==> src/rtl/divider_pkg.sv <==
// divider_pkg: shared state encoding and ratio-code constants for the divider sweep
package divider_pkg;
  typedef enum logic [1:0] {IDLE = 2'd0, SETTLE = 2'd1, DWELL = 2'd2} state_t;
  localparam logic [3:0] DIV_CODE_MAX = 4'd9;
  localparam logic [3:0] DIV_CODE_RESET = 4'd1;
  localparam logic [3:0] DIV_CODE_20 = 4'd0;
endpackage

==> src/rtl/opt_edge_counter.sv <==
// opt_edge_counter: counts rising edges of the divider output and flags the target count
module opt_edge_counter
  import divider_pkg::*;
#(
  parameter int W = 8
) (
  input  logic         clk,
  input  logic         rst,
  input  logic         opt_in,
  input  logic         clr,
  input  logic         en,
  input  logic [W-1:0] target,
  output logic         hit
);
  logic         opt_d;
  logic [W-1:0] cnt;
  logic         rise;
  logic [W:0]   cnt_nxt;
  assign rise = opt_in & ~opt_d;
  assign cnt_nxt = {1'b0, cnt} + {{W{1'b0}}, 1'b1};
  assign hit = en & rise & (cnt_nxt == {1'b0, target});
  // opt_d tracks opt_in in every state; the count only advances while enabled
  always_ff @(posedge clk) begin
    if (rst) begin
      opt_d <= 1'b0;
      cnt <= '0;
    end else begin
      opt_d <= opt_in;
      if (clr) cnt <= '0;
      else if (en & rise) cnt <= cnt_nxt[W-1:0];
    end
  end
endmodule

==> src/rtl/divider_sweep_ctrl.sv <==
// divider_sweep_ctrl: steps the divider ratio code through a range with settle and dwell per code
module divider_sweep_ctrl
  import divider_pkg::*;
#(
  parameter int DWELL_W = 8,
  parameter int SETTLE_CYC = 4
) (
  input  logic               clk,
  input  logic               rst,
  input  logic               start,
  input  logic               stop,
  input  logic [3:0]         n_lo,
  input  logic [3:0]         n_hi,
  input  logic               dir,
  input  logic               loop,
  input  logic [DWELL_W-1:0] dwell,
  input  logic               opt_in,
  output logic [3:0]         n,
  output logic               busy,
  output logic               step_done,
  output logic               sweep_done,
  output logic               cfg_err
);
  localparam int SW = $clog2(SETTLE_CYC + 1);
  state_t             state;
  logic [SW-1:0]      scnt;
  logic [3:0]         lo_q, hi_q;
  logic               dir_q, loop_q;
  logic [DWELL_W-1:0] dwell_q;
  logic               hit;
  logic [3:0]         first, nxt;
  logic               last, bad;
  assign first = dir_q ? hi_q : lo_q;
  assign nxt = dir_q ? n - 4'd1 : n + 4'd1;
  assign last = n == (dir_q ? lo_q : hi_q);
  assign bad = (n_lo > DIV_CODE_MAX) || (n_hi > DIV_CODE_MAX) || (n_lo > n_hi);
  opt_edge_counter #(.W(DWELL_W)) u_cnt (
    .clk    (clk),
    .rst    (rst),
    .opt_in (opt_in),
    .clr    (state != DWELL),
    .en     (state == DWELL),
    .target (dwell_q == '0 ? DWELL_W'(1) : dwell_q),
    .hit    (hit)
  );
  // sweep FSM; stop overrides everything else and suppresses the done strobes
  always_ff @(posedge clk) begin
    if (rst) begin
      state <= IDLE;
      scnt <= '0;
      n <= DIV_CODE_RESET;
      busy <= 1'b0;
      step_done <= 1'b0;
      sweep_done <= 1'b0;
      cfg_err <= 1'b0;
      lo_q <= '0;
      hi_q <= '0;
      dir_q <= 1'b0;
      loop_q <= 1'b0;
      dwell_q <= '0;
    end else begin
      step_done <= 1'b0;
      sweep_done <= 1'b0;
      cfg_err <= 1'b0;
      if (stop) begin
        state <= IDLE;
        busy <= 1'b0;
      end else begin
        case (state)
          IDLE: if (start) begin
            if (bad) cfg_err <= 1'b1;
            else begin
              lo_q <= n_lo;
              hi_q <= n_hi;
              dir_q <= dir;
              loop_q <= loop;
              dwell_q <= dwell;
              n <= dir ? n_hi : n_lo;
              scnt <= '0;
              busy <= 1'b1;
              state <= SETTLE;
            end
          end
          SETTLE: begin
            scnt <= scnt + 1'b1;
            if (scnt == SW'(SETTLE_CYC - 1)) begin
              scnt <= '0;
              state <= DWELL;
            end
          end
          DWELL: if (hit) begin
            step_done <= 1'b1;
            if (!last) begin
              n <= nxt;
              state <= SETTLE;
            end else begin
              sweep_done <= 1'b1;
              if (loop_q) begin
                n <= first;
                state <= SETTLE;
              end else begin
                busy <= 1'b0;
                state <= IDLE;
              end
            end
          end
          default: state <= IDLE;
        endcase
      end
    end
  end
endmodule

==> config.mk <==
export PLATFORM = ihp-sg13g2
export DESIGN_NAME = divider_sweep_ctrl
export DESIGN_NICKNAME = d
export VERILOG_FILES = /design/src/rtl/divider_pkg.sv /design/src/rtl/opt_edge_counter.sv /design/src/rtl/divider_sweep_ctrl.sv
export SDC_FILE = /design/constraint.sdc
export NUM_CORES = 1
export LEC_CHECK = 0
export BUFFER_PORTS_ARGS = -buffer_cell sg13g2_buf_4
export CORE_MARGIN = 17
export CORE_UTILIZATION = 30
export CTS_CLUSTER_SIZE = 6
export DETAILED_ROUTE_END_ITERATION = 16
export SKIP_LAST_GASP = 1
export SYNTH_ARGS = -nofsm -noshare
export SYNTH_HDL_FRONTEND = slang
export SYNTH_SLANG_ARGS = --single-unit
==> constraint.sdc <==
create_clock -name clk -period 3.8 [get_ports clk]
set_input_delay 0.38 -clock clk [delete_from_list [all_inputs] [get_ports clk]]
set_output_delay 0.38 -clock clk [all_outputs]
set_load 0.03 [all_outputs]
==> out/qor.txt, run 1 <==
Origin of the critical flop-to-flop path -> dir_q$_SDFFE_PP0P_
Worst skew pair latency -> 0.22 ns
Vias after detailed routing -> 1925
Die H -> 156 µm
Unique masters post-synth -> 30
Final GP Congestion -> 0.514
Max-cap viol count -> 0
Initial core utilization -> 31.3%
Synth top area cells -> dfrbpq_1 44%, a21oi_1 6.6%, mux2_1 6.6%
Post_cts resized -> 0
Required @ worst endpoint -> 3.91 ns
Switch share -> 15.3%
Register area share after synthesis -> 44.2%
Hold wc startpoint -> scnt[2]$_SDFFE_PP0P_
Element type at the critical path end -> flop
Pwr Total -> 825 µW
Dpl cells -> 352
Worst-path clk slew -> 0.04 ns
Port Buf Inserts -> 30
Internal -> 698 µW
Final ANT Viol Nets -> 0
Core footprint -> 0.0142 mm²
Antenna Cells -> 0
Final worst slack -> 1.95 ns
DRC viols -> 0
Global Route Usage Sum -> 4.35%
Hold Path Stages -> 2
Path type of the worst min-delay path -> reg2reg
Switching power -> 126 µW
Hold Buf Count CTS -> 0
H-Tree Depth -> 3
Crit Path Class -> reg2reg
RSZ-0062 raised after global routing -> false
Period utilization -> 48.6%
Fmax -> 542 MHz
Top FF cell, synth -> dfrbpq_1
Post-Layout Cell Count -> 361
Worst slack, placed -> 1.94 ns
Post-Syn Area -> 0.00443 mm²
CTS tree -> built
Postcts setup bufs -> 0
Count of final setup violators -> 0
Vias in the first global route -> 2006
Fin crit period -> 1.85 ns
Top cells by count, synth -> 40 x dfrbpq_1, 32 x a21oi_1, 32 x nand2_1
Max-fanout violation count -> 0
Hold worst-path end -> scnt[2]$_SDFFE_PP0P_
Final-report hold violation count -> 0
Dpl cell area -> 0.00508 mm²
Combinational Power Share -> 8.2%
Largest fanout on the critical path -> 8
Drt first pass iters -> 4
CP startpoint kind -> flop
Yosys top cell by area -> dfrbpq_1
FF-to-FF End -> n[1]$_SDFFE_PP0P_
CTS Buffer Depth -> 2
Largest net degree at the start of global routing -> 9
Seq pwr share -> 70.5%
Setup_tns -> 0 ns
Outcome -> finished clean
Root buffer cell -> buf_4
I/O pin count -> 31
Placement row count -> 31
DR iter-0 viols -> 69
FF+latch count, synth -> 40
WL/cell -> 20.3 µm
TritonCTS Buffers -> 9
Via density -> 5.33
Area delta synth->final -> 17.7%
Worst reg2reg path depth -> 8
Crit path DAT -> 1.95 ns
Area share of the largest cell type after synthesis -> 44.2%
GR Overflow Total -> 0
Die width -> 156 µm
Final WL -> 7.31 mm
Ys Warns -> 1
Measured slew at the worst slew-check pin -> 0.389 ns
Sink Count -> 40
Initial antenna violation count -> 0
Pwr dens -> 158 mW/mm²
Max-slew violation count -> 0
Maximum VDD drop -> 2.27 mV
Die ar. -> 0.0242 mm²
Layout cell share with drive strength beyond 1 -> 12.2%
Most common cell in the netlist -> dfrbpq_1
Clk network pwr share -> 21.3%
Layout Skew -> 0.00340 ns
Leakage -> 573 nW
Final instance area -> 0.00521 mm²
First-pass GRT wire length -> 11.9 mm
Max-slew headroom at the worst pin -> 84.5%
HPWL after detailed placement -> 5.91 mm
N_taps -> 0
Synth Instances -> 285
Mapped Avg Cell Area -> 15.5 µm²
# nets final -> 386
R2r setup slk -> 1.95 ns
[final cells by class]
class / instances / area [µm²]
Inverter: 8 / 43.5
Clock buffer: 9 / 131
Timing Repair Buffer: 43 / 530
Sequential cell: 40 / 1960
Multi-Input combinational cell: 221 / 2260
Fill cell: 941 / 8960
Tie cell: 40 / 290
[registers in the layout, summed over array words and instances (netlist names), 2 cells and up]
| signal | flops |
|---|---|
| dwell_q | 8 |
| hi_q | 4 |
| lo_q | 4 |
| n | 4 |
| scnt | 3 |
| state | 2 |
| u_cnt.cnt | 8 |
[layer usage]
metal / routed length, µm / GRT usage (%) / vias up
Metal3: 3260 / 7.26 / 14
Metal1: - / - / 1096
Metal2: 3980 / 10.5 / 815
Metal4: 78 / 0 / 0
Metal5: 0 / 0 / -
[worst max-delay path by stage]
| stage | start | to | slack [ns] | cells past startpoint |
|---|---|---|---|---|
| 2_1_floorplan | opt_in | n[1]$_SDFFE_PP0P_ | 2.24 | 9 |
| 3_3_place_gp | n_lo[0] | dwell_q[6]$_SDFFE_PP0P_ | 2.00 | 10 |
| 3_5_place_dp | n_hi[3] | dwell_q[5]$_SDFFE_PP0P_ | 1.94 | 10 |
| 4_1_cts | dir_q$_SDFFE_PP0P_ | n[1]$_SDFFE_PP0P_ | 1.94 | 8 |
| 5_1_grt | dir_q$_SDFFE_PP0P_ | n[1]$_SDFFE_PP0P_ | 1.78 | 8 |
| 6_report | dir_q$_SDFFE_PP0P_ | n[1]$_SDFFE_PP0P_ | 1.95 | 8 |
[cell families after synthesis]
| family | after synthesis | synth area share (%) |
|---|---|---|
| AND/OR/NAND/NOR | 126 | 24.4 |
| AO/OA/AOI/OAI | 53 | 11.5 |
| flip-flops | 40 | 44.2 |
| XOR/XNOR | 26 | 8.52 |
| buffers and inverters | 23 | 4.59 |
| multiplexers | 16 | 6.55 |
| other | 1 | 0.164 |
[cells in the final DEF, fill, tap and decap left out, drive strengths merged]
| cell type | n |
|---|---|
| a22oi | 5 |
| nand3 | 5 |
| nor2 | 25 |
| xnor2 | 14 |
| dfrbpq | 40 |
| nor3 | 9 |
| inv | 8 |
| a21oi | 32 |
| o21ai | 11 |
| or2 | 4 |
| buf | 52 |
| nand2 | 32 |
| tiehi | 40 |
| nor2b | 14 |
| xor2 | 12 |
| nand4 | 4 |
| a21o | 5 |
| and4 | 1 |
| mux2 | 16 |
| or4 | 2 |
| nor4 | 2 |
| and2 | 2 |
| nand2b | 26 |
[power groups by stage]
| stage | clock network (mW) | registers, mW | logic, mW |
|---|---|---|---|
| floorplan | 0 | 0.588 | 0.0410 |
| global placement | 0 | 0.588 | 0.0665 |
| detailed placement | 0 | 0.589 | 0.0672 |
| CTS | 0.185 | 0.581 | 0.0674 |
| global route | 0.204 | 0.582 | 0.0748 |
| finish | 0.176 | 0.582 | 0.0675 |
[metrics by stage]
step | utilization [%] | hold slack, ns
after CTS | 36.8 | 0.293
after global routing | 36.8 | 0.279
after floorplan | - | 0.266
after global placement | 35.9 | 0.287
after detailed placement | 35.9 | 0.285
final | 36.8 | 0.300
[worst max-delay path: stages (launching register included)]
cell and delay [ns]:
dfrbpq_1 0.26, buf_1 0.22, mux2_1 0.21, xnor2_1 0.07
nand4_1 0.36, or2_1 0.22, a21oi_1 0.10, a21o_2 0.13
mux2_1 0.16
No activity file was read; power rests on OpenSTA's default activity.
==> run 2: changes to the inputs <==
Clock period 3.8 ns to 1.5 ns, I/O delays scaled along.
==> out/qor.txt, run 2 (synthesized netlist as in run 1, its figures left out) <==
Crit Path Class -> reg2reg
Final worst slack -> 0.0667 ns
RSZ-0062 raised after global routing -> true
Largest net degree at the start of global routing -> 9
Die width -> 156 µm
DRC viols -> 0
Die H -> 156 µm
Measured slew at the worst slew-check pin -> 0.255 ns
Final-report hold violation count -> 0
WL/cell -> 20.3 µm
Leakage -> 570 nW
Drt first pass iters -> 4
Final ANT Viol Nets -> 0
Vias after detailed routing -> 2015
Element type at the critical path end -> flop
Crit path DAT -> 1.55 ns
Postcts setup bufs -> 0
Max-slew headroom at the worst pin -> 89.8%
Worst-path clk slew -> 0.04 ns
CP max stage delay -> 0.23 ns
Area of the multi-input gates -> 0.00227 mm²
Clk network pwr share -> 21.8%
CP startpoint kind -> flop
# nets final -> 400
Core footprint -> 0.0142 mm²
Required @ worst endpoint -> 1.61 ns
N_taps -> 0
Port Buf Inserts -> 30
Path type of the worst min-delay path -> in2reg
Initial antenna violation count -> 0
Final GP Congestion -> 0.502
Final WL -> 7.62 mm
Combinational Power Share -> 8.4%
Root buffer cell -> buf_4
CTS tree -> built
Largest fanout on the critical path -> 4
Initial core utilization -> 31.3%
Fmax -> 698 MHz
DR iter-0 viols -> 88
Slowest CP cell -> or4_1
Count of final setup violators -> 0
Vias in the first global route -> 2096
Placement row count -> 31
Max-fanout violation count -> 0
Fin crit period -> 1.43 ns
Worst skew pair latency -> 0.23 ns
Worst slack, placed -> 0.0102 ns
Via density -> 5.37
I/O pin count -> 31
Global Route Usage Sum -> 4.59%
Layout cell share with drive strength beyond 1 -> 13.9%
Largest regs -> dwell_q: 8 flops, u_cnt.cnt: 8 flops
Crit path cell chain -> or4_1, nor4_2, mux2_1, or2_1, or4_1, a21o_2, mux2_1
Maximum VDD drop -> 5.68 mV
Layout Skew -> 0.00651 ns
Seq pwr share -> 69.8%
Die ar. -> 0.0242 mm²
Final-layout fill cell count -> 922
Layout Utilization -> 37.7%
Max-slew violation count -> 0
Outcome -> finished clean
Max-cap viol count -> 0
Setup_tns -> 0 ns
TritonCTS Buffers -> 9
Pwr Total -> 2.11 mW
Area delta synth->final -> 20.6%
GR Overflow Total -> 0
First-pass GRT wire length -> 12.5 mm
Pwr dens -> 394 mW/mm²
HPWL after detailed placement -> 6.14 mm
Antenna Cells -> 0
Switch share -> 15.9%
Register area -> 0.00197 mm²
CTS Buffer Depth -> 2
Internal -> 1.77 mW
Most frequent cells in the layout -> 40 x tiehi, 40 x buf_4, 35 x dfrbpq_1, 32 x nand2_1, 32 x a21oi_1
Switching power -> 335 µW
Period utilization -> 95.6%
H-Tree Depth -> 3
Sink Count -> 40
Hold_ws -> 0.0719 ns
-- run 2: cell types whose count changed in the layout (fill, tap and decap cells not counted) --
cell and delta:
dfrbpq_2 +5, buf_1 +12, buf_4 +1, nor4_1 -1, nor4_2 +1, buf_2 +1, dfrbpq_1 -5
-- run 2: layout make-up --
| cell class | instances | area share (%) |
|---|---|---|
| Timing Repair Buffer | 57 | 12.0 |
| Inverter | 8 | 0.815 |
| Sequential cell | 40 | 36.8 |
| Clock buffer | 9 | 2.44 |
| Tie cell | 40 | 5.43 |
| Multi-Input combinational cell | 221 | 42.5 |
-- run 2: what timing repair did --
item,in CTS,in global routing
endpoints found under the setup margin,0,8
hold buffers,0,0
gates resized for setup,0,8
-- run 2: final timing paths --
check / start / endpoint / slack [ns] / cells after the start
worst max-delay path: dwell_q[4]$_SDFFE_PP0P_ / n[2]$_SDFFE_PP0P_ / 0.07 / 7
worst min-delay path: opt_in / u_cnt.opt_d$_SDFF_PP0_ / 0.07 / 2
worst max register to register: dwell_q[4]$_SDFFE_PP0P_ / n[2]$_SDFFE_PP0P_ / 0.07 / 7
worst min register to register: scnt[2]$_SDFFE_PP0P_ / scnt[2]$_SDFFE_PP0P_ / 0.30 / 2
-- run 2: per-stage QoR --
| stage | area (µm²) | instances |
|---|---|---|
| floorplan | 4710 | 324 |
| finish | 5350 | 375 |
| global placement | 5190 | 366 |
| CTS | 5320 | 375 |
| detailed placement | 5190 | 366 |
| global route | 5350 | 375 |
-- run 2: critical path, delay by kind of cell (launching register included) --
kind	cells	cell delay (ns)
simple gates	4	0.64
mux	2	0.32
compound gates	1	0.17
flops	1	0.18
-- run 2: metal layers --
layer   up-vias  part of all wire, %  track usage, %  wire length (µm)
Metal5        -                    0               0                 0
Metal2      864                   53            11.2              4080
Metal3       25                   45            7.53              3460
Metal4        0                  1.2               0                88
Metal1     1126                    -               -                 -
-- run 2: power groups by stage --
stage	logic (mW)	clock network, mW	registers, mW
global route	0.197	0.533	1.47
floorplan	0.104	0	1.49
finish	0.178	0.460	1.47
CTS	0.176	0.488	1.47
global placement	0.174	0	1.49
detailed placement	0.176	0	1.49
==> run 3: changes to the inputs <==
==> constraint.sdc (replaced) <==
create_clock -name clk -period 1.5 [get_ports clk]
set_input_delay 0.3 -clock clk [delete_from_list [all_inputs] [get_ports clk]]
set_output_delay 0.3 -clock clk [all_outputs]
set_load 0.03 [all_outputs]
==> out/qor.txt, run 3 (synthesized netlist as in run 1, its figures left out) <==
Final-report hold violation count -> 0
Switch share -> 15.8%
Final GP Congestion -> 0.505
Area delta synth->final -> 21.0%
Largest regs -> dwell_q: 8 flops, u_cnt.cnt: 8 flops
Global Route Usage Sum -> 4.61%
CP startpoint kind -> flop
Seq pwr share -> 69.8%
Final ANT Viol Nets -> 0
Crit Path Class -> reg2reg
Element type at the critical path end -> flop
H-Tree Depth -> 3
Max-fanout violation count -> 0
Hold Buf Count CTS -> 0
Die ar. -> 0.0242 mm²
Largest fanout on the critical path -> 4
Leakage -> 570 nW
Sink Count -> 40
Die width -> 156 µm
RSZ-0062 raised after global routing -> true
Origin of the critical flop-to-flop path -> dwell_q[4]$_SDFFE_PP0P_
First-pass GRT wire length -> 12.6 mm
Layout Skew -> 0.00861 ns
Most common cell after layout, fill and taps aside -> tiehi
Antenna Cells -> 0
Root buffer cell -> buf_4
Core footprint -> 0.0142 mm²
Max-cap viol count -> 0
Setup_tns -> 0 ns
Pwr dens -> 393 mW/mm²
I/O pin count -> 31
Clk network pwr share -> 21.6%
Post_cts resized -> 0
Final instance area -> 0.00536 mm²
Most frequent cells in the layout -> 40 x tiehi, 39 x buf_4, 38 x dfrbpq_1, 32 x nand2_1, 32 x a21oi_1
CP Launch Point -> dwell_q[4]$_SDFFE_PP0P_
Vias after detailed routing -> 2036
Path type of the worst min-delay path -> in2reg
Vias in the first global route -> 2098
Hold_ws -> 0.226 ns
Period utilization -> 95.5%
Layout cell share with drive strength beyond 1 -> 13.8%
Required @ worst endpoint -> 1.61 ns
Area of the multi-input gates -> 0.00227 mm²
Fin crit period -> 1.43 ns
Initial core utilization -> 31.3%
Internal -> 1.77 mW
DRC viols -> 0
CTS Buffer Depth -> 2
Dpl cell area -> 0.00521 mm²
Final worst slack -> 0.0680 ns
# nets final -> 403
Placement row count -> 31
Port Buf Inserts -> 30
Worst reg2reg path depth -> 7
N_taps -> 0
Max-slew violation count -> 0
Switching power -> 334 µW
Worst-path clk slew -> 0.04 ns
WL/cell -> 20.6 µm
DR iter-0 viols -> 130
Critical Path End -> n[2]$_SDFFE_PP0P_
Via density -> 5.39
Worst skew pair latency -> 0.23 ns
Outcome -> finished clean
HPWL after detailed placement -> 6.25 mm
Max-slew headroom at the worst pin -> 90.3%
Die H -> 156 µm
Crit path DAT -> 1.54 ns
Measured slew at the worst slew-check pin -> 0.242 ns
CTS tree -> built
Fmax -> 698 MHz
Register area -> 0.00196 mm²
R2r setup slk -> 0.07 ns
Combinational Power Share -> 8.6%
Final-layout fill cell count -> 919
Largest net degree at the start of global routing -> 9
TritonCTS Buffers -> 9
GR Overflow Total -> 0
Count of final setup violators -> 0
Postcts setup bufs -> 0
Maximum VDD drop -> 4.61 mV
Layout Utilization -> 37.8%
FF-to-FF End -> n[2]$_SDFFE_PP0P_
Drt first pass iters -> 4
Initial antenna violation count -> 0
Final WL -> 7.79 mm
Worst slack, placed -> 0.0152 ns
-- run 3: cell types whose count changed in the layout (fill, tap and decap cells not counted), sizes merged --
cell  previous run  this run
buf             66        69
-- run 3: worst min path at each step --
stage | startpoint | to | slack [ns] | cells past startpoint
detailed placement | scnt[2]$_SDFFE_PP0P_ | scnt[2]$_SDFFE_PP0P_ | 0.28 | 2
global placement | scnt[2]$_SDFFE_PP0P_ | scnt[2]$_SDFFE_PP0P_ | 0.28 | 2
finish | opt_in | u_cnt.opt_d$_SDFF_PP0_ | 0.23 | 2
floorplan | scnt[2]$_SDFFE_PP0P_ | scnt[2]$_SDFFE_PP0P_ | 0.27 | 2
global route | opt_in | u_cnt.opt_d$_SDFF_PP0_ | 0.20 | 2
CTS | opt_in | u_cnt.opt_d$_SDFF_PP0_ | 0.21 | 2
-- run 3: layout make-up --
class                           instances  share of cell area [%]
Sequential cell                        40                    36.6
Tie cell                               40                    5.41
Timing Repair Buffer                   60                    12.4
Inverter                                8                   0.812
Clock buffer                            9                    2.44
Multi-Input combinational cell        221                    42.4
-- run 3: worst max-delay path, cell delays in order (launching register included) --
cell and delay (ns):
dfrbpq_1 0.18, or4_1 0.21, nor4_2 0.11, mux2_1 0.18, or2_1 0.10, or4_1 0.21
a21o_2 0.18, mux2_1 0.14
-- run 3: power groups by stage --
stage	sequential (mW)	clock [mW]	combinational, mW
6_report	1.47	0.456	0.182
3_3_place_gp	1.49	0	0.176
2_1_floorplan	1.49	0	0.104
4_1_cts	1.47	0.478	0.180
5_1_grt	1.47	0.517	0.201
3_5_place_dp	1.49	0	0.179
-- run 3: stage by stage --
stage                     cells  total power [mW]
after global placement      369              1.67
after global routing        378              2.19
final                       378              2.11
after CTS                   378              2.13
after detailed placement    369              1.67
after floorplan             324              1.59
-- run 3: routing by layer --
metal	global-route usage, %	vias to the layer above	wire length [µm]
Metal2	11.2	887	4090
Metal1	-	1134	-
Metal3	7.62	15	3600
Metal4	0	0	94
Metal5	0	-	0
